==> src/rtl/shared_accum_pkg.sv <==
// Shared types and helpers for the shared-accumulator arbiter.
// Build option: SHARED_ACCUM_ARBITER_SAT_EN selects a saturating add instead of wrap-around.
package shared_accum_pkg;

  localparam int OP_W_DEF  = 32;
  localparam int ACC_W_DEF = 64;

  typedef enum logic [1:0] {IDLE, EXEC, RESP} state_e;

  typedef logic [ACC_W_DEF-1:0] acc_t;
  typedef logic [OP_W_DEF-1:0]  op_t;

  // Widens an operand to accumulator width as int signed or int unsigned.
  function automatic acc_t ext_op(input op_t op, input logic is_signed);
    return {{(ACC_W_DEF-OP_W_DEF){is_signed & op[OP_W_DEF-1]}}, op};
  endfunction

endpackage

==> src/rtl/shared_accum_arbiter_rr.sv <==
// Combinational round-robin picker: first request at or after the pointer, wrapping at N.
module rr_arbiter #(
  parameter int N    = 2,
  parameter int ID_W = 1
) (
  input  logic [N-1:0]    req,
  input  logic [ID_W-1:0] ptr,
  output logic [N-1:0]    grant,
  output logic [ID_W-1:0] id,
  output logic            any
);

  always_comb begin
    int idx;
    idx   = 0;
    grant = '0;
    id    = '0;
    any   = 1'b0;
    for (int i = 0; i < N; i++) begin
      idx = int'(ptr) + i;
      if (idx >= N) idx = idx - N;
      if (!any && req[idx]) begin
        any        = 1'b1;
        grant[idx] = 1'b1;
        id         = ID_W'(idx);
      end
    end
  end

endmodule

==> src/rtl/shared_accum_arbiter.sv <==
// One adder shared by N_REQ requesters, each with a private accumulator slot, round-robin granted.
// Build option: SHARED_ACCUM_ARBITER_SAT_EN selects a saturating add instead of wrap-around.
module shared_accum_arbiter
  import shared_accum_pkg::*;
#(
  parameter int N_REQ = 2,
  parameter int OP_W  = OP_W_DEF,
  parameter int ACC_W = ACC_W_DEF
) (
  input  logic                        i_clk,
  input  logic                        i_rst,
  input  logic [N_REQ-1:0]            i_req_valid,
  input  logic [N_REQ-1:0][OP_W-1:0]  i_req_data,
  input  logic [N_REQ-1:0]            i_req_signed,
  output logic [N_REQ-1:0]            o_req_ready,
  input  logic                        i_clear,
  output logic                        o_rsp_valid,
  output logic [$clog2(N_REQ)-1:0]    o_rsp_id,
  output logic [ACC_W-1:0]            o_rsp_data,
  input  logic                        i_rsp_ready,
  output logic                        o_busy
);

  localparam int ID_W = $clog2(N_REQ);

  state_e            state_q, state_d;
  logic [ID_W-1:0]   ptr_q, id_q, win_id;
  logic [OP_W-1:0]   op_q;
  logic              sgn_q;
  logic [ACC_W-1:0]  slot [0:N_REQ-1];
  logic [ACC_W-1:0]  ext_val, sum;
  logic [N_REQ-1:0]  grant;
  logic              any_req, accept, clear_all;

  rr_arbiter #(.N(N_REQ), .ID_W(ID_W)) u_rr (
    .req   (i_req_valid),
    .ptr   (ptr_q),
    .grant (grant),
    .id    (win_id),
    .any   (any_req)
  );

  // Grants are suppressed while reset is held so no requester sees a phantom accept.
  always_comb begin
    state_d     = state_q;
    o_req_ready = '0;
    accept      = 1'b0;
    clear_all   = 1'b0;
    case (state_q)
      IDLE: begin
        if (i_clear) begin
          clear_all = 1'b1;
        end else if (any_req && i_rst) begin
          o_req_ready = grant;
          accept      = 1'b1;
          state_d     = EXEC;
        end
      end
      EXEC:    state_d = RESP;
      RESP:    if (i_rsp_ready) state_d = IDLE;
      default: state_d = IDLE;
    endcase
  end

  always_comb begin
    ext_val = {{(ACC_W-OP_W){sgn_q & op_q[OP_W-1]}}, op_q};
    sum     = slot[id_q] + ext_val;
`ifdef SHARED_ACCUM_ARBITER_SAT_EN
    if (!sgn_q) begin
      if (sum < slot[id_q]) sum = '1;
    end else if ((slot[id_q][ACC_W-1] == ext_val[ACC_W-1]) &&
                 (sum[ACC_W-1] != ext_val[ACC_W-1])) begin
      sum = ext_val[ACC_W-1] ? {1'b1, {(ACC_W-1){1'b0}}} : {1'b0, {(ACC_W-1){1'b1}}};
    end
`endif
  end

  assign o_rsp_valid = (state_q == RESP);
  assign o_busy      = (state_q != IDLE);

  always_ff @(posedge i_clk or negedge i_rst) begin
    if (!i_rst) begin
      state_q    <= IDLE;
      ptr_q      <= '0;
      id_q       <= '0;
      op_q       <= '0;
      sgn_q      <= 1'b0;
      o_rsp_id   <= '0;
      o_rsp_data <= '0;
      for (int i = 0; i < N_REQ; i++) slot[i] <= '0;
    end else begin
      state_q <= state_d;
      if (clear_all) begin
        for (int i = 0; i < N_REQ; i++) slot[i] <= '0;
      end
      if (accept) begin
        id_q  <= win_id;
        op_q  <= i_req_data[win_id];
        sgn_q <= i_req_signed[win_id];
      end
      if (state_q == EXEC) begin
        slot[id_q] <= sum;
        o_rsp_data <= sum;
        o_rsp_id   <= id_q;
      end
      // The requester just served drops to lowest priority for the next round.
      if (state_q == RESP && i_rsp_ready) begin
        ptr_q <= (id_q == ID_W'(N_REQ-1)) ? '0 : id_q + 1'b1;
      end
    end
  end

endmodule
==> config.mk <==
export PLATFORM = ihp-sg13g2
export DESIGN_NAME = shared_accum_arbiter
export DESIGN_NICKNAME = d
export VERILOG_FILES = /design/src/rtl/shared_accum_pkg.sv /design/src/rtl/shared_accum_arbiter_rr.sv /design/src/rtl/shared_accum_arbiter.sv
export SDC_FILE = /design/constraint.sdc
export NUM_CORES = 1
export LEC_CHECK = 0
export BUFFER_PORTS_ARGS = -buffer_cell sg13g2_buf_2
export CAP_MARGIN = 15
export CORE_ASPECT_RATIO = 1.1
export CORE_UTILIZATION = 35
export CTS_CLUSTER_SIZE = 7
export DETAILED_ROUTE_END_ITERATION = 10
export PLACE_DENSITY = 0.63
export SYNTH_ARGS = -nofsm -noshare
export SYNTH_HDL_FRONTEND = slang
export SYNTH_SLANG_ARGS = --single-unit
==> constraint.sdc <==
create_clock -name i_clk -period 2.9 [get_ports i_clk]
set_input_delay 0.29 -clock i_clk [delete_from_list [all_inputs] [get_ports i_clk]]
set_output_delay 0.29 -clock i_clk [all_outputs]
set_load 0.02 [all_outputs]
==> ihp-sg13g2_excerpts/config.mk <==
# From ihp-sg13g2/config.mk (excerpt)
# A value set with ?= is a default, which the design's own settings replace.
export DONT_USE_CELLS += \
sg13g2_lgcp_1 \
sg13g2_sighold \
sg13g2_slgcp_1 \
sg13g2_dfrbp_2
export IO_PLACER_V ?= Metal2
export IO_PLACER_H ?= Metal3
export MIN_ROUTING_LAYER    ?= Metal2
export MAX_ROUTING_LAYER    ?= Metal5
==> ihp-sg13g2_excerpts/tech.lef <==
# From ihp-sg13g2/lef/sg13g2_tech.lef (excerpt)
LAYER Metal2
  TYPE ROUTING ;
  DIRECTION VERTICAL ;
  PITCH 0.48 ;
  WIDTH 0.20 ;
END Metal2
LAYER Metal3
  TYPE ROUTING ;
  DIRECTION HORIZONTAL ;
  PITCH 0.42 ;
  WIDTH 0.20 ;
END Metal3
LAYER Metal4
  TYPE ROUTING ;
  DIRECTION VERTICAL ;
  PITCH 0.48 ;
  WIDTH 0.20 ;
END Metal4
LAYER Metal5
  TYPE ROUTING ;
  DIRECTION HORIZONTAL ;
  PITCH 0.42 ;
  WIDTH 0.20 ;
END Metal5
# From ihp-sg13g2/lef/sg13g2_stdcell.lef (excerpt)
SITE CoreSite
  CLASS CORE ;
  SIZE 0.48 BY 3.78 ;
END CoreSite
==> ihp-sg13g2_excerpts/setRC.tcl <==
# From ihp-sg13g2/setRC.tcl (excerpt)
# Resistance in kohm and capacitance in pF, per um of wire. Final timing uses extracted values instead.
set_layer_rc -layer Metal2 -resistance 2.53519E-03 -capacitance 1.69121E-04
set_layer_rc -layer Metal3 -resistance 1.54329E-03 -capacitance 1.82832E-04
set_layer_rc -layer Metal4 -resistance 6.31424E-04 -capacitance 1.66454E-04
set_layer_rc -layer Metal5 -resistance 6.84051E-04 -capacitance 8.57431E-05
set_wire_rc -signal -resistance 2.07259E-03 -capacitance 1.73072E-04
set_wire_rc -clock -resistance 2.48603E-03 -capacitance 1.44812E-04
==> ihp-sg13g2_excerpts/cells.lib <==
/* Excerpt of the cell library that the flow read, with its values unchanged. Cells: for some kinds
   of gate, the type with the most total area after synthesis of run 1. Some cells of the worst
   setup path after synthesis of run 1 are included. Some of that path's arcs have their delay
   table, with only the index points near the path's slews and loads. Where several tables fit an
   arc's edges, the slowest sets its delay; tables that set no delay on this path are left out. The
   other tables are samples, cut to their first index points. Other cells, attributes and tables are
   omitted. */
/* ihp-sg13g2/lib/sg13g2_stdcell_typ_1p20V_25C.lib */
library (sg13g2_stdcell_typ_1p20V_25C) {
  delay_model : table_lookup;
  capacitive_load_unit (1,pf);
  leakage_power_unit : "1pW";
  time_unit : "1ns";
  voltage_unit : "1V";
  nom_temperature : 25;
  nom_voltage : 1.2;
  operating_conditions (sg13g2_stdcell_typ_1p20V_25C) {
    process : 1;
    temperature : 25;
    voltage : 1.2;
  }
  lu_table_template (TIMING_DELAY_7x7ds1) {
    variable_1 : input_net_transition;
    variable_2 : total_output_net_capacitance;
  }
  power_lut_template (passive_POWER_7x1ds1) {
    variable_1 : input_transition_time;
  }
  cell (sg13g2_a221oi_1) {
    area : 14.5152;
    pin (Y) {
      direction : "output";
      function : "!((A1*A2)+(B1*B2)+C1)";
      timing () {
        related_pin : "B1";
        timing_sense : negative_unate;
        timing_type : combinational;
        when : "(A1 * !A2 * B2 * !C1)";
        cell_fall (TIMING_DELAY_7x7ds1) {
          index_1 ("0.0186, 0.0966");
          index_2 ("0.001, 0.0234");
          values ( \
            "0.0456987, 0.140543", \
            "0.0772352, 0.182867" \
          );
        }
      }
    }
    pin (A1) {
      direction : "input";
      capacitance : 0.00296655;
    }
    pin (A2) {
      direction : "input";
      capacitance : 0.00300247;
    }
    pin (B1) {
      direction : "input";
      capacitance : 0.00292453;
    }
    pin (B2) {
      direction : "input";
      capacitance : 0.00302059;
    }
    pin (C1) {
      direction : "input";
      capacitance : 0.0028559;
    }
  }
  cell (sg13g2_buf_8) {
    area : 23.5872;
    pin (X) {
      direction : "output";
      function : "A";
      timing () {
        related_pin : "A";
        timing_sense : positive_unate;
        timing_type : combinational;
        cell_rise (TIMING_DELAY_7x7ds1) {
          index_1 ("0.0186, 0.0966");
          index_2 ("0.001, 0.1872, 0.312");
          values ( \
            "0.0558704, 0.128711, 0.172578", \
            "0.0936785, 0.167695, 0.211413" \
          );
        }
      }
    }
    pin (A) {
      direction : "input";
      capacitance : 0.00856578;
    }
  }
  cell (sg13g2_dfrbpq_1) {
    area : 48.9888;
    cell_leakage_power : 510.516;
    pin (Q) {
      direction : "output";
      function : "IQ";
      timing () {
        related_pin : "CLK";
        timing_sense : non_unate;
        timing_type : rising_edge;
        cell_rise (TIMING_DELAY_7x7ds1) {
          index_1 ("0.0186, 0.0966");
          index_2 ("0.001, 0.0234");
          values ( \
            "0.156312, 0.221556", \
            "0.193883, 0.259702" \
          );
        }
      }
    }
    pin (CLK) {
      direction : "input";
      capacitance : 0.00276968;
      internal_power () {
        rise_power (passive_POWER_7x1ds1) {
          index_1 ("0.0186, 0.0966, 0.174");
          values ( \
            "0.0110468, 0.0106605, 0.0106869" \
          );
        }
      }
    }
    pin (D) {
      direction : "input";
      capacitance : 0.00141962;
    }
    pin (RESET_B) {
      direction : "input";
      capacitance : 0.00508666;
    }
    ff (IQ,IQN) {
      clear : "RESET_B'";
      clocked_on : "CLK";
      next_state : "D";
    }
  }
  cell (sg13g2_mux2_2) {
    area : 19.9584;
    pin (X) {
      direction : "output";
      function : "(!S*A0)+(S*A1)";
      timing () {
        related_pin : "S";
        timing_sense : negative_unate;
        timing_type : combinational;
        when : "(A0 * !A1)";
        cell_fall (TIMING_DELAY_7x7ds1) {
          index_1 ("0.0186, 0.0966");
          index_2 ("0.001, 0.0468");
          values ( \
            "0.15996, 0.238554", \
            "0.193317, 0.272163" \
          );
        }
      }
    }
    pin (A0) {
      direction : "input";
      capacitance : 0.00277208;
    }
    pin (A1) {
      direction : "input";
      capacitance : 0.00287527;
    }
    pin (S) {
      direction : "input";
      capacitance : 0.00504218;
    }
  }
  cell (sg13g2_nand2_1) {
    area : 7.2576;
    cell_leakage_power : 81.2456;
    pin (Y) {
      direction : "output";
      function : "!(A*B)";
    }
    pin (A) {
      direction : "input";
      capacitance : 0.00288593;
    }
    pin (B) {
      direction : "input";
      capacitance : 0.00297812;
    }
  }
  cell (sg13g2_o21ai_1) {
    area : 9.072;
    cell_leakage_power : 126.64;
    pin (Y) {
      direction : "output";
      function : "!((A1+A2)*B1)";
      timing () {
        related_pin : "A1";
        timing_sense : negative_unate;
        timing_type : combinational;
        cell_fall (TIMING_DELAY_7x7ds1) {
          index_1 ("0.0186, 0.0966, 0.174, 0.3294");
          index_2 ("0.001, 0.0234");
          values ( \
            "0.0463427, 0.141384", \
            "0.0732122, 0.176555", \
            "0.089886, 0.206298", \
            "0.11147, 0.254549" \
          );
        }
      }
    }
    pin (A1) {
      direction : "input";
      capacitance : 0.00337155;
    }
    pin (A2) {
      direction : "input";
      capacitance : 0.0033406;
    }
    pin (B1) {
      direction : "input";
      capacitance : 0.00320963;
    }
  }
  cell (sg13g2_xor2_1) {
    area : 14.5152;
    pin (X) {
      direction : "output";
      function : "(A^B)";
      timing () {
        related_pin : "B";
        timing_sense : positive_unate;
        timing_type : combinational;
        when : "!A";
        cell_rise (TIMING_DELAY_7x7ds1) {
          index_1 ("0.0966, 0.174, 0.3294");
          index_2 ("0.001, 0.0234");
          values ( \
            "0.106176, 0.236836", \
            "0.127468, 0.258204", \
            "0.158904, 0.289961" \
          );
        }
      }
    }
    pin (A) {
      direction : "input";
      capacitance : 0.00574527;
    }
    pin (B) {
      direction : "input";
      capacitance : 0.00513561;
    }
  }
}
# --- The excerpt's cells in the synthesized netlist of run 1 ---
synth_cell_usage:
  columns: ["cell_type", "n", "area_um2"]
  rows:
  - ["dfrbpq_1", 230, 11267.4]
  - ["o21ai_1", 277, 2512.9]
  - ["nand2_1", 259, 1879.7]
  - ["a221oi_1", 17, 246.8]
  - ["xor2_1", 17, 246.8]
  - ["buf_8", 5, 117.9]
  - ["mux2_2", 4, 79.8]
  - ["other types (30)", 1026, 10852.9]
  - ["all cells", 1835, 27204.2]

# --- Worst setup path after synthesis of run 1, arc by arc ---
# OpenSTA, ideal clock, no wires.
synth_launch:
  path_kind: "flip-flop to flip-flop"
  launch_clock_arrival_ns: 0.0000
synth_path_arcs:
  columns: ["cell_type", "arc", "edge_in_out", "input_transition_ns", "fanout", "output_load_pF", "cell_delay_ns"]
  rows:
  - ["dfrbpq_1", "CLK -> Q", "rise -> rise", 0.0000, 1, 0.0087, 0.1698]
  - ["buf_8", "A -> X", "rise -> rise", 0.0467, 2, 0.0347, 0.0828]
  - ["buf_16", "A -> X", "rise -> rise", 0.0318, 10, 0.0632, 0.0747]
  - ["mux2_2", "S -> X", "rise -> fall", 0.0301, 3, 0.0107, 0.1815]
  - ["a21o_1", "A2 -> X", "fall -> fall", 0.0484, 1, 0.0028, 0.1176]
  - ["a21o_1", "A2 -> X", "fall -> fall", 0.0272, 1, 0.0036, 0.1113]
  - ["buf_4", "A -> X", "fall -> fall", 0.0293, 4, 0.0148, 0.0772]
  - ["o21ai_1", "A1 -> Y", "fall -> rise", 0.0268, 1, 0.0039, 0.0899]
  - ["buf_4", "A -> X", "rise -> rise", 0.0757, 6, 0.0203, 0.1174]
  - ["a221oi_1", "B1 -> Y", "rise -> fall", 0.0396, 3, 0.0088, 0.0881]
  - ["o21ai_1", "A1 -> Y", "fall -> rise", 0.0988, 1, 0.0039, 0.1164]
  - ["buf_4", "A -> X", "rise -> rise", 0.0874, 4, 0.0178, 0.1215]
  - ["a21o_1", "A2 -> X", "rise -> rise", 0.0377, 2, 0.0085, 0.1164]
  - ["a21o_1", "A1 -> X", "rise -> rise", 0.0500, 2, 0.0069, 0.1140]
  - ["o21ai_1", "A1 -> Y", "rise -> fall", 0.0439, 2, 0.0087, 0.0885]
  - ["a221oi_1", "A1 -> Y", "fall -> rise", 0.0735, 1, 0.0052, 0.1648]
  - ["xor2_1", "B -> X", "rise -> rise", 0.1436, 3, 0.0105, 0.1746]
  - ["o21ai_1", "A1 -> Y", "rise -> fall", 0.1239, 1, 0.0014, 0.0812]
synth_capture:
  arrival_time_ns: 2.0876
  t_required_ns: 2.7748
  slack_ns: 0.6872

==> flow_metrics.env, run 1 <==
export IMPL_muxShareOfSynthArea_pct=6.84
export IMPL_numCtsBuffers=42
export IMPL_placed_area_mm2=0.0279
export IMPL_area_delta_synth_final_pct=10.9
export IMPL_fin_tns_setup_ns=0
export IMPL_layout_common_cells="o21ai_1 (277), nand2_1 (259), dfrbpq_1 (229), buf_1 (181), buf_2 (152)"
export IMPL_vias=13000
export IMPL_path_cells="buf_4 > buf_2 > mux2_1 > xnor2_1 > nor4_2 > and3_1 > a221oi_1 > and3_1 > a21o_1 > a21o_1 > o21ai_1 > buf_1 > xor2_1 > o21ai_1"
export IMPL_hold_buffers=0
export IMPL_tightest_slew_ns=0.490
export IMPL_die_width_um=301
export IMPL_n_fill_cell=4779
export IMPL_path_clk_slew_ns=0.02
export IMPL_layout_nets=2067
export IMPL_reg2reg_setup_slack_ns=0.22
export IMPL_n_antenna_cell=0
export IMPL_initial_core_util_pct=35.7
export IMPL_grt_pass1_wl_um=89000
export IMPL_synth_cell_types=37
export IMPL_drt_iter0_markers=535
export IMPL_multiInputGateArea_mm2=0.0136
export IMPL_ir_drop_mv=12.1
export IMPL_p_per_area_mw_per_mm2=475
export IMPL_route_detailed_drc=0
export IMPL_clock_latency_ns=0.26
export IMPL_synth_compound_area_share_pct=16.5
export IMPL_pwr_share_comb_pct=32.6
export IMPL_status="finished clean"
export IMPL_root_buffer="buf_16"
export IMPL_timing_fmax_mhz=373
export IMPL_ys_flop_type="dfrbpq_1"
export IMPL_drv_slew=0
export IMPL_wire_per_inst_um=28.4
export IMPL_synth_top_area_cell="dfrbpq_1"
export IMPL_tritoncts="done"
export IMPL_syn_inst=1835
export IMPL_synth_xor_area_share_pct=6.30
export IMPL_worstSetupStartpointType="register"
export IMPL_seqPwrFrac_pct=42.6
export IMPL_core_rowCount=76
export IMPL_drive_above_1_share_pct=11.3
export IMPL_path_max_fanout=8
export IMPL_syn_cell_area_mm2=0.0272
export IMPL_setup_violations=0
export IMPL_synth_seq_cells=230
export IMPL_core_mm2=0.0763
export IMPL_die_h_um=327
export IMPL_relSlewSlack_pct=80.5
export IMPL_grt_pass1_vias=13200
export IMPL_synth_nets=1907
export IMPL_final_util_pct=39.5
export IMPL_yosys_warnings=1
export IMPL_switching_power_uw=4470
export IMPL_h_tree_depth=3
export IMPL_critical_path_arrival_ns=2.82
export IMPL_register_area_mm2=0.0113
export IMPL_worst_path_stages=14
export IMPL_intPower_uw=9840
export IMPL_ant_nets=0
export IMPL_swShare_pct=31.2
export IMPL_synth_comb_area_leader="simple AND/OR/NAND/NOR gates"
export IMPL_seq_area_frac_synth_pct=41.4
export IMPL_ys_top_cells_by_area="dfrbpq_1 (41%), o21ai_1 (9.2%), nand2_1 (6.9%)"
export IMPL_hpwl_um=45100
export IMPL_critPathBufInv=3
export IMPL_tap_cell_count=0
export IMPL_slowest_delay_ns=0.27
export IMPL_path_delay_family="compound AO/OA/AOI/OAI gates"
export IMPL_worst_r2r_path_depth=14
export IMPL_dieArea_mm2=0.0985
export IMPL_maxCapViolCount=0
export IMPL_period_minus_slack_ns=2.68
export IMPL_hold_path_class="input port to register"
export IMPL_wl_metal4_um=1570
export IMPL_stdcell_count=2001
export IMPL_metal3_length_um=25500
export IMPL_cts_sinks=230
export IMPL_clkPwrFrac_pct=24.8
export IMPL_skew_ns=0.00862
export IMPL_port_buffers=140
export IMPL_io_pins=141
export IMPL_end_kind="register"
export IMPL_layout_commonest_cell="o21ai_1"
export IMPL_critPathRequiredTime_ns=3.04
export IMPL_post_route_period_util_pct=92.4
export IMPL_synth_simple_area_share_pct=20.5
export IMPL_grt_use_total_pct=7.43
export IMPL_gp_congestion=0.543
export IMPL_drv_fanout=0
export IMPL_finalHoldViolations=0
export IMPL_dp_cells=1945
export IMPL_drt_pass1_iter_count=4
export IMPL_path_class="register to register"
export IMPL_design_area_mm2=0.0302
export IMPL_overflow=0
export IMPL_hold_depth=3
export IMPL_p_leak_uw=3.05
export IMPL_synth_top_area_share_pct=41.4
export IMPL_wl_metal2_um=29700
export IMPL_wl_um=56800
export IMPL_antenna_found_initial=0
export IMPL_avgSynthCellArea_um2=14.8
export IMPL_grt_max_degree=9
export IMPL_worst_path_max_delay_cell="mux2_1"
export IMPL_viasPerCell=6.48
export IMPL_grt_setup_unrepaired="false"
export IMPL_cts_max_path_buffers=3
==> power by group through the flow <==
stage / Combinational [uW] / Sequential [uW] / Clock (uW)
final: 4670 / 6100 / 3550
after global routing: 5160 / 6200 / 3700
after CTS: 4680 / 6110 / 3570
after detailed placement: 4650 / 6140 / 0
after global placement: 4590 / 6120 / 0
after floorplan: 3530 / 6020 / 0
==> final timing paths <==
check | startpoint | to
max in group asynchronous | i_rst | slot[101]$_DFF_PN0_
min | i_rsp_ready | ptr_q$_DFFE_PN0P_
min in group asynchronous | i_rst | slot[69]$_DFF_PN0_
max | id_q$_DFFE_PN0P_ | slot[58]$_DFF_PN0_
min reg2reg | o_rsp_data[50]$_DFFE_PN0P_ | o_rsp_data[50]$_DFFE_PN0P_
max reg2reg | id_q$_DFFE_PN0P_ | slot[58]$_DFF_PN0_
==> routing by layer <==
layer / share of wire [%] / track usage (%) / up-vias
Metal1: - / - / 6699
Metal2: 52 / 18.0 / 5996
Metal5: 0 / 0 / -
Metal3: 45 / 12.1 / 275
Metal4: 2.8 / 0.0599 / 0
==> repair_timing <==
| item | CTS | global route |
|---|---|---|
| gates resized for setup | 0 | 4 |
| gates cloned | 0 | 0 |
| setup buffers | 2 | 4 |
| pin swaps | 1 | 1 |
| setup endpoints to repair | 12 | 63 |
==> cell usage after synthesis, drive strengths merged (5+ instances only) <==
| cell | number |
|---|---|
| nor4 | 8 |
| nand2b | 20 |
| buf | 222 |
| a21oi | 125 |
| a22oi | 23 |
| or2 | 22 |
| o21ai | 277 |
| a21o | 25 |
| xnor2 | 101 |
| nor2 | 118 |
| nor3 | 70 |
| inv | 42 |
| nor2b | 13 |
| nand3b | 7 |
| nand2 | 260 |
| a221oi | 17 |
| xor2 | 17 |
| nand3 | 41 |
| dfrbpq | 230 |
| mux2 | 79 |
| and3 | 15 |
| mux4 | 11 |
| nand4 | 11 |
| or3 | 5 |
| and2 | 72 |
==> worst reg2reg max path: stages, from the launching register on <==
cell and delay [ns]:
dfrbpq_2 0.25, buf_4 0.16, buf_2 0.16, mux2_1 0.27, xnor2_1 0.18, nor4_2 0.23, and3_1 0.18, a221oi_1 0.10
and3_1 0.17, a21o_1 0.15, a21o_1 0.13, o21ai_1 0.15, buf_1 0.11, xor2_1 0.20, o21ai_1 0.11
==> final cells by class <==
cell class	instances	area share, %
multi-input combinational	1341	45.2
sequential	230	37.4
timing repair buffer	338	9.26
clock buffer	49	7.37
inverter	42	0.758
clock inverter	1	0.0180
==> sequential cells by signal (all words and copies together), names as in the netlist <==
signal,count
op_q,32
id_q,1
slot,128
sgn_q,1
o_rsp_id,1
state_q,2
ptr_q,1
o_rsp_data,64
==> per-stage QoR <==
| stage | total power (uW) | hold slack [ns] | setup slack, ns |
|---|---|---|---|
| 6_report | 14300 | 0.241 | 0.221 |
| 2_1_floorplan | 9550 | 0.260 | 0.687 |
| 5_1_grt | 15100 | 0.217 | 0.00898 |
| 3_5_place_dp | 10800 | 0.276 | -0.0623 |
| 4_1_cts | 14400 | 0.195 | 0.0469 |
| 3_3_place_gp | 10700 | 0.270 | 0.0606 |
==> kinds of logic after synthesis <==
group / count (synthesis)
AND/OR/NAND/NOR: 666
AO/OA/AOI/OAI: 467
buffers and inverters: 264
flip-flops: 230
XOR/XNOR: 118
multiplexers: 90
Note: power is estimated with default switching activity, not from simulation.
==> inputs of run 2 (changes only) <==
Settings changed: PLACE_DENSITY 0.63 to 0.5.
==> run 2 against run 1 <==
  * Utilization barely moved
  * Largest cell class unchanged
  * Highest routed layer is now Metal5
  * Hold slack got worse by 0.017 ns
  * Register-to-register slack improved by 0.03 ns
==> flow_metrics.env, run 2 (synthesized netlist as in run 1, its figures left out) <==
export IMPL_layout_commonest_cell="o21ai_1"
export IMPL_io_pins=141
export IMPL_skew_ns=0.00850
export IMPL_dieArea_mm2=0.0985
export IMPL_viasPerCell=6.36
export IMPL_drive_above_1_share_pct=11.4
export IMPL_path_max_fanout=7
export IMPL_regMostFlops="slot"
export IMPL_tightest_slew_ns=0.463
export IMPL_path_clk_slew_ns=0.02
export IMPL_route_detailed_drc=0
export IMPL_r2r_end="slot[57]$_DFF_PN0_"
export IMPL_min_delay_worst_endpoint="state_q[1]$_DFFE_PN0P_"
export IMPL_ir_drop_mv=11.2
export IMPL_grt_use_total_pct=7.57
export IMPL_power_total_uw=14300
export IMPL_period_minus_slack_ns=2.65
export IMPL_worstSetupStartpointType="register"
export IMPL_p_per_area_mw_per_mm2=474
export IMPL_core_rowCount=76
export IMPL_grt_setup_unrepaired="true"
export IMPL_die_width_um=301
export IMPL_core_mm2=0.0763
export IMPL_cts_max_path_buffers=3
export IMPL_wl_um=57500
export IMPL_min_from="i_rsp_ready"
export IMPL_drt_iter0_markers=585
export IMPL_critical_path_arrival_ns=2.78
export IMPL_timing_fmax_mhz=378
export IMPL_die_h_um=327
export IMPL_antenna_found_initial=0
export IMPL_hold_buffers=0
export IMPL_grt_pass1_vias=13100
export IMPL_tap_cell_count=0
export IMPL_n_fill_cell=4832
export IMPL_hold_path_class="input port to register"
export IMPL_place_ws_ns=0.0226
export IMPL_hpwl_um=45600
export IMPL_final_util_pct=39.5
export IMPL_worst_r2r_path_depth=16
export IMPL_root_buffer="buf_16"
export IMPL_top_regs="slot (128), o_rsp_data (64), op_q (32)"
export IMPL_post_route_period_util_pct=91.2
export IMPL_setup_violations=0
export IMPL_h_tree_depth=3
export IMPL_drv_fanout=0
export IMPL_status="finished clean"
export IMPL_cts_sinks=230
export IMPL_vias=12700
export IMPL_hold_depth=3
export IMPL_end_kind="register"
export IMPL_reg2reg_setup_slack_ns=0.25
export IMPL_overflow=0
export IMPL_drv_slew=0
export IMPL_critPathRequiredTime_ns=3.04
export IMPL_drt_pass1_iter_count=5
export IMPL_grt_pass1_wl_um=89400
export IMPL_r2r_start="id_q$_DFFE_PN0P_"
export IMPL_initial_core_util_pct=35.7
export IMPL_layout_common_cells="o21ai_1 (277), nand2_1 (259), dfrbpq_1 (229), buf_1 (178), buf_2 (156)"
export IMPL_layout_setup_ws_ns=0.255
export IMPL_wire_per_inst_um=28.8
export IMPL_numCtsBuffers=42
export IMPL_path_class="register to register"
export IMPL_area_delta_synth_final_pct=10.8
export IMPL_ant_nets=0
export IMPL_port_buffers=140
export IMPL_gp_congestion=0.529
export IMPL_maxCapViolCount=0
export IMPL_grt_max_degree=9
export IMPL_n_antenna_cell=0
export IMPL_clock_latency_ns=0.27
export IMPL_p_leak_uw=3.04
export IMPL_layout_nets=2067
export IMPL_largest_reg_flops=128
export IMPL_finalHoldViolations=0
export IMPL_holdWs_ns=0.224
export IMPL_relSlewSlack_pct=81.5
export IMPL_tritoncts="done"
[run 2: changes by cell type in the layout (fill, tap and decap cells not counted)]
cell   delta
buf_8     -1
buf_2     +4
buf_1     -3
[run 2: how the worst max path moves through the flow]
stage / depth (start not counted) / end / from
floorplan: 17 / slot[60]$_DFF_PN0_ / id_q$_DFFE_PN0P_
global placement: 15 / slot[57]$_DFF_PN0_ / id_q$_DFFE_PN0P_
detailed placement: 18 / slot[57]$_DFF_PN0_ / id_q$_DFFE_PN0P_
CTS: 15 / slot[57]$_DFF_PN0_ / id_q$_DFFE_PN0P_
global route: 18 / slot[124]$_DFF_PN0_ / id_q$_DFFE_PN0P_
finish: 16 / slot[57]$_DFF_PN0_ / id_q$_DFFE_PN0P_
[run 2: metal layers]
metal / up-vias / track usage [%] / share of wire (%) / wire length, um
Metal5: - / 0 / 0.083 / 48
Metal4: 4 / 0.0428 / 1.6 / 935
Metal3: 168 / 12.5 / 45 / 25700
Metal2: 5867 / 18.3 / 54 / 30800
Metal1: 6693 / - / - / -
[run 2: power by group]
| group | total [uW] | switching (uW) | internal (uW) |
|---|---|---|---|
| clock | 3550 | 1090 | 2450 |
| combinational | 4650 | 2810 | 1840 |
| sequential | 6090 | 524 | 5560 |
[run 2: final cells by class]
class                      instances  area, um2  share of cell area, %
inverter                          42        229                  0.758
sequential                       230      11300                   37.4
clock inverter                     1       5.44                 0.0181
multi-input combinational       1341      13600                   45.2
clock buffer                      49       2220                   7.37
timing repair buffer             338       2780                   9.23
[run 2: critical path, stage by stage, from the launching register on]
cell and delay [ns]:
dfrbpq_2 0.23, buf_8 0.10, buf_8 0.08, buf_1 0.14, mux2_1 0.25, xnor2_1 0.19
nor4_2 0.18, a221oi_1 0.13, o21ai_1 0.19, o21ai_1 0.14, a21oi_2 0.15, a221oi_1 0.10
buf_2 0.12, nand2b_1 0.11, a21oi_1 0.11, xor2_1 0.19, o21ai_1 0.10
[run 2: through the flow]
| stage | setup TNS [ns] | std cells | area, um2 |
|---|---|---|---|
| after floorplan | 0 | 1835 | 27200 |
| final | 0 | 2001 | 30100 |
| after detailed placement | 0 | 1943 | 27800 |
| after CTS | 0 | 1993 | 30100 |
| after global placement | 0 | 1943 | 27800 |
| after global routing | -0.121 | 2001 | 30100 |
[run 2: repair_timing]
item	in CTS	in global routing
setup endpoints to repair	0	54
setup buffers	0	8
gates resized for setup	0	5
==> inputs of run 3 (changes only) <==
Settings changed: ABC_CLOCK_PERIOD_IN_PS from default to 3000.
Clock period 2.9 ns to 3 ns, I/O delays scaled along.
==> run 3 against run 2 <==
  * Non-clock buffer count is 10 lower
  * Via count is 0.39% lower
  * Design area is 0.31% lower
  * Largest power group unchanged
  * Highest routed layer is now Metal4
  * Critical path type unchanged
  * Global-route usage hardly changed
  * Flip-flop and latch count stayed put
==> flow_metrics.env, run 3 (synthesized netlist as in run 1, its figures left out) <==
export IMPL_ant_nets=0
export IMPL_regMostFlops="slot"
export IMPL_wire_per_inst_um=28.9
export IMPL_hpwl_um=45200
export IMPL_route_detailed_drc=0
export IMPL_die_width_um=301
export IMPL_layout_nets=2057
export IMPL_path_class="register to register"
export IMPL_area_delta_synth_final_pct=10.5
export IMPL_path_max_fanout=8
export IMPL_slowest_delay_ns=0.25
export IMPL_tap_cell_count=0
export IMPL_worst_path_max_delay_cell="dfrbpq_1"
export IMPL_tightest_slew_ns=0.390
export IMPL_skew_ns=0.0102
export IMPL_grt_pass1_vias=13200
export IMPL_path_clk_slew_ns=0.02
export IMPL_timing_fmax_mhz=367
export IMPL_register_area_mm2=0.0113
export IMPL_worst_r2r_path_depth=14
export IMPL_status="finished clean"
export IMPL_top_regs="slot (128), o_rsp_data (64), op_q (32)"
export IMPL_critPathRequiredTime_ns=3.14
export IMPL_fin_tns_setup_ns=0
export IMPL_drv_fanout=0
export IMPL_root_buffer="buf_16"
export IMPL_n_fill_cell=4840
export IMPL_clock_latency_ns=0.27
export IMPL_grt_setup_unrepaired="false"
export IMPL_p_leak_uw=3.05
export IMPL_initial_core_util_pct=35.7
export IMPL_grt_use_total_pct=7.59
export IMPL_dieArea_mm2=0.0985
export IMPL_vias=12700
export IMPL_multiInputGateArea_mm2=0.0136
export IMPL_viasPerCell=6.37
export IMPL_relSlewSlack_pct=84.4
export IMPL_core_mm2=0.0763
export IMPL_layout_commonest_cell="o21ai_1"
export IMPL_cts_setup_buffers=0
export IMPL_place_ws_ns=0.139
export IMPL_power_total_uw=13800
export IMPL_hold_buffers=0
export IMPL_drive_above_1_share_pct=10.9
export IMPL_layout_common_cells="o21ai_1 (277), nand2_1 (259), dfrbpq_1 (230), buf_1 (177), buf_2 (146)"
export IMPL_die_h_um=327
export IMPL_tritoncts="done"
export IMPL_r2r_start="id_q$_DFFE_PN0P_"
export IMPL_end_kind="register"
export IMPL_port_buffers=140
export IMPL_setup_violations=0
export IMPL_grt_pass1_wl_um=89600
export IMPL_period_minus_slack_ns=2.73
export IMPL_drv_slew=0
export IMPL_min_from="i_rsp_ready"
export IMPL_crit_start="id_q$_DFFE_PN0P_"
export IMPL_ir_drop_mv=6.76
export IMPL_hold_path_class="input port to register"
export IMPL_largest_reg_flops=128
export IMPL_h_tree_depth=3
export IMPL_grt_max_degree=9
export IMPL_core_rowCount=76
export IMPL_path_cells="buf_2 > buf_1 > buf_1 > buf_1 > a221oi_1 > a21o_1 > a21o_1 > a22oi_1 > and3_1 > a21o_1 > o21ai_1 > a221oi_1 > xor2_1 > o21ai_1"
export IMPL_layout_setup_ws_ns=0.272
export IMPL_antenna_found_initial=0
export IMPL_p_per_area_mw_per_mm2=459
export IMPL_gp_congestion=0.525
export IMPL_wl_um=57500
export IMPL_cts_sinks=230
export IMPL_n_antenna_cell=0
export IMPL_holdWs_ns=0.239
export IMPL_cts_max_path_buffers=3
export IMPL_finalHoldViolations=0
export IMPL_maxCapViolCount=0
export IMPL_critical_path_arrival_ns=2.87
export IMPL_overflow=0
export IMPL_cts_resized=0
export IMPL_worstSetupStartpointType="register"
export IMPL_io_pins=141
export IMPL_post_route_period_util_pct=90.9
export IMPL_numCtsBuffers=42
export IMPL_hold_depth=3
export IMPL_drt_iter0_markers=567
export IMPL_drt_pass1_iter_count=4
-- run 3: changes by cell type in the layout (fill, tap and decap cells not counted) --
cell	previous run	this run
buf_2	156	146
buf_4	2	3
buf_1	178	177
dfrbpq_1	229	230
nor3_2	2	1
nor3_1	68	69
dfrbpq_2	1	0
-- run 3: power breakdown --
part	internal [uW]	switching [uW]
Sequential	5380	503
Combinational	1760	2710
Clock	2370	1050
Total	9510	4270
-- run 3: cell type report --
cell class / instances / area share (%)
inverter: 42 / 0.761
sequential: 230 / 37.5
multi-input combinational: 1341 / 45.4
clock buffer: 49 / 7.40
timing repair buffer: 328 / 8.98
clock inverter: 1 / 0.0181
-- run 3: critical path, delay by kind of cell, from the launching register on --
family	cells	cell delay, ns
xor gates and xnor gates	1	0.23
buffers and inverters	4	0.84
DFF	1	0.25
and+or+nand+nor	1	0.18
AOI/OAI and AO/OA	8	1.10
-- run 3: metrics by stage --
| stage | cells | util [%] | area [um2] |
|---|---|---|---|
| 5_1_grt | 1991 | 39.4 | 30100 |
| 2_1_floorplan | 1835 | - | 27200 |
| 6_report | 1991 | 39.4 | 30100 |
| 3_3_place_gp | 1939 | 36.5 | 27800 |
| 4_1_cts | 1989 | 39.4 | 30000 |
| 3_5_place_dp | 1939 | 36.5 | 27800 |
-- run 3: path summary, 6_finish.rpt --
kind / end / slack, ns
worst min-delay path: ptr_q$_DFFE_PN0P_ / 0.24
worst min register to register: o_rsp_data[44]$_DFFE_PN0P_ / 0.28
max in group asynchronous: slot[38]$_DFF_PN0_ / 1.33
worst max-delay path: slot[60]$_DFF_PN0_ / 0.27
min in group asynchronous: op_q[7]$_DFFE_PN0P_ / 0.43
worst max register to register: slot[60]$_DFF_PN0_ / 0.27
-- run 3: layer usage --
layer	global-route usage (%)	wire (um)	vias up
Metal4	0.0684	1110	0
Metal1	-	-	6680
Metal5	0	0	-
Metal2	18.5	30700	5825
Metal3	12.3	25700	177
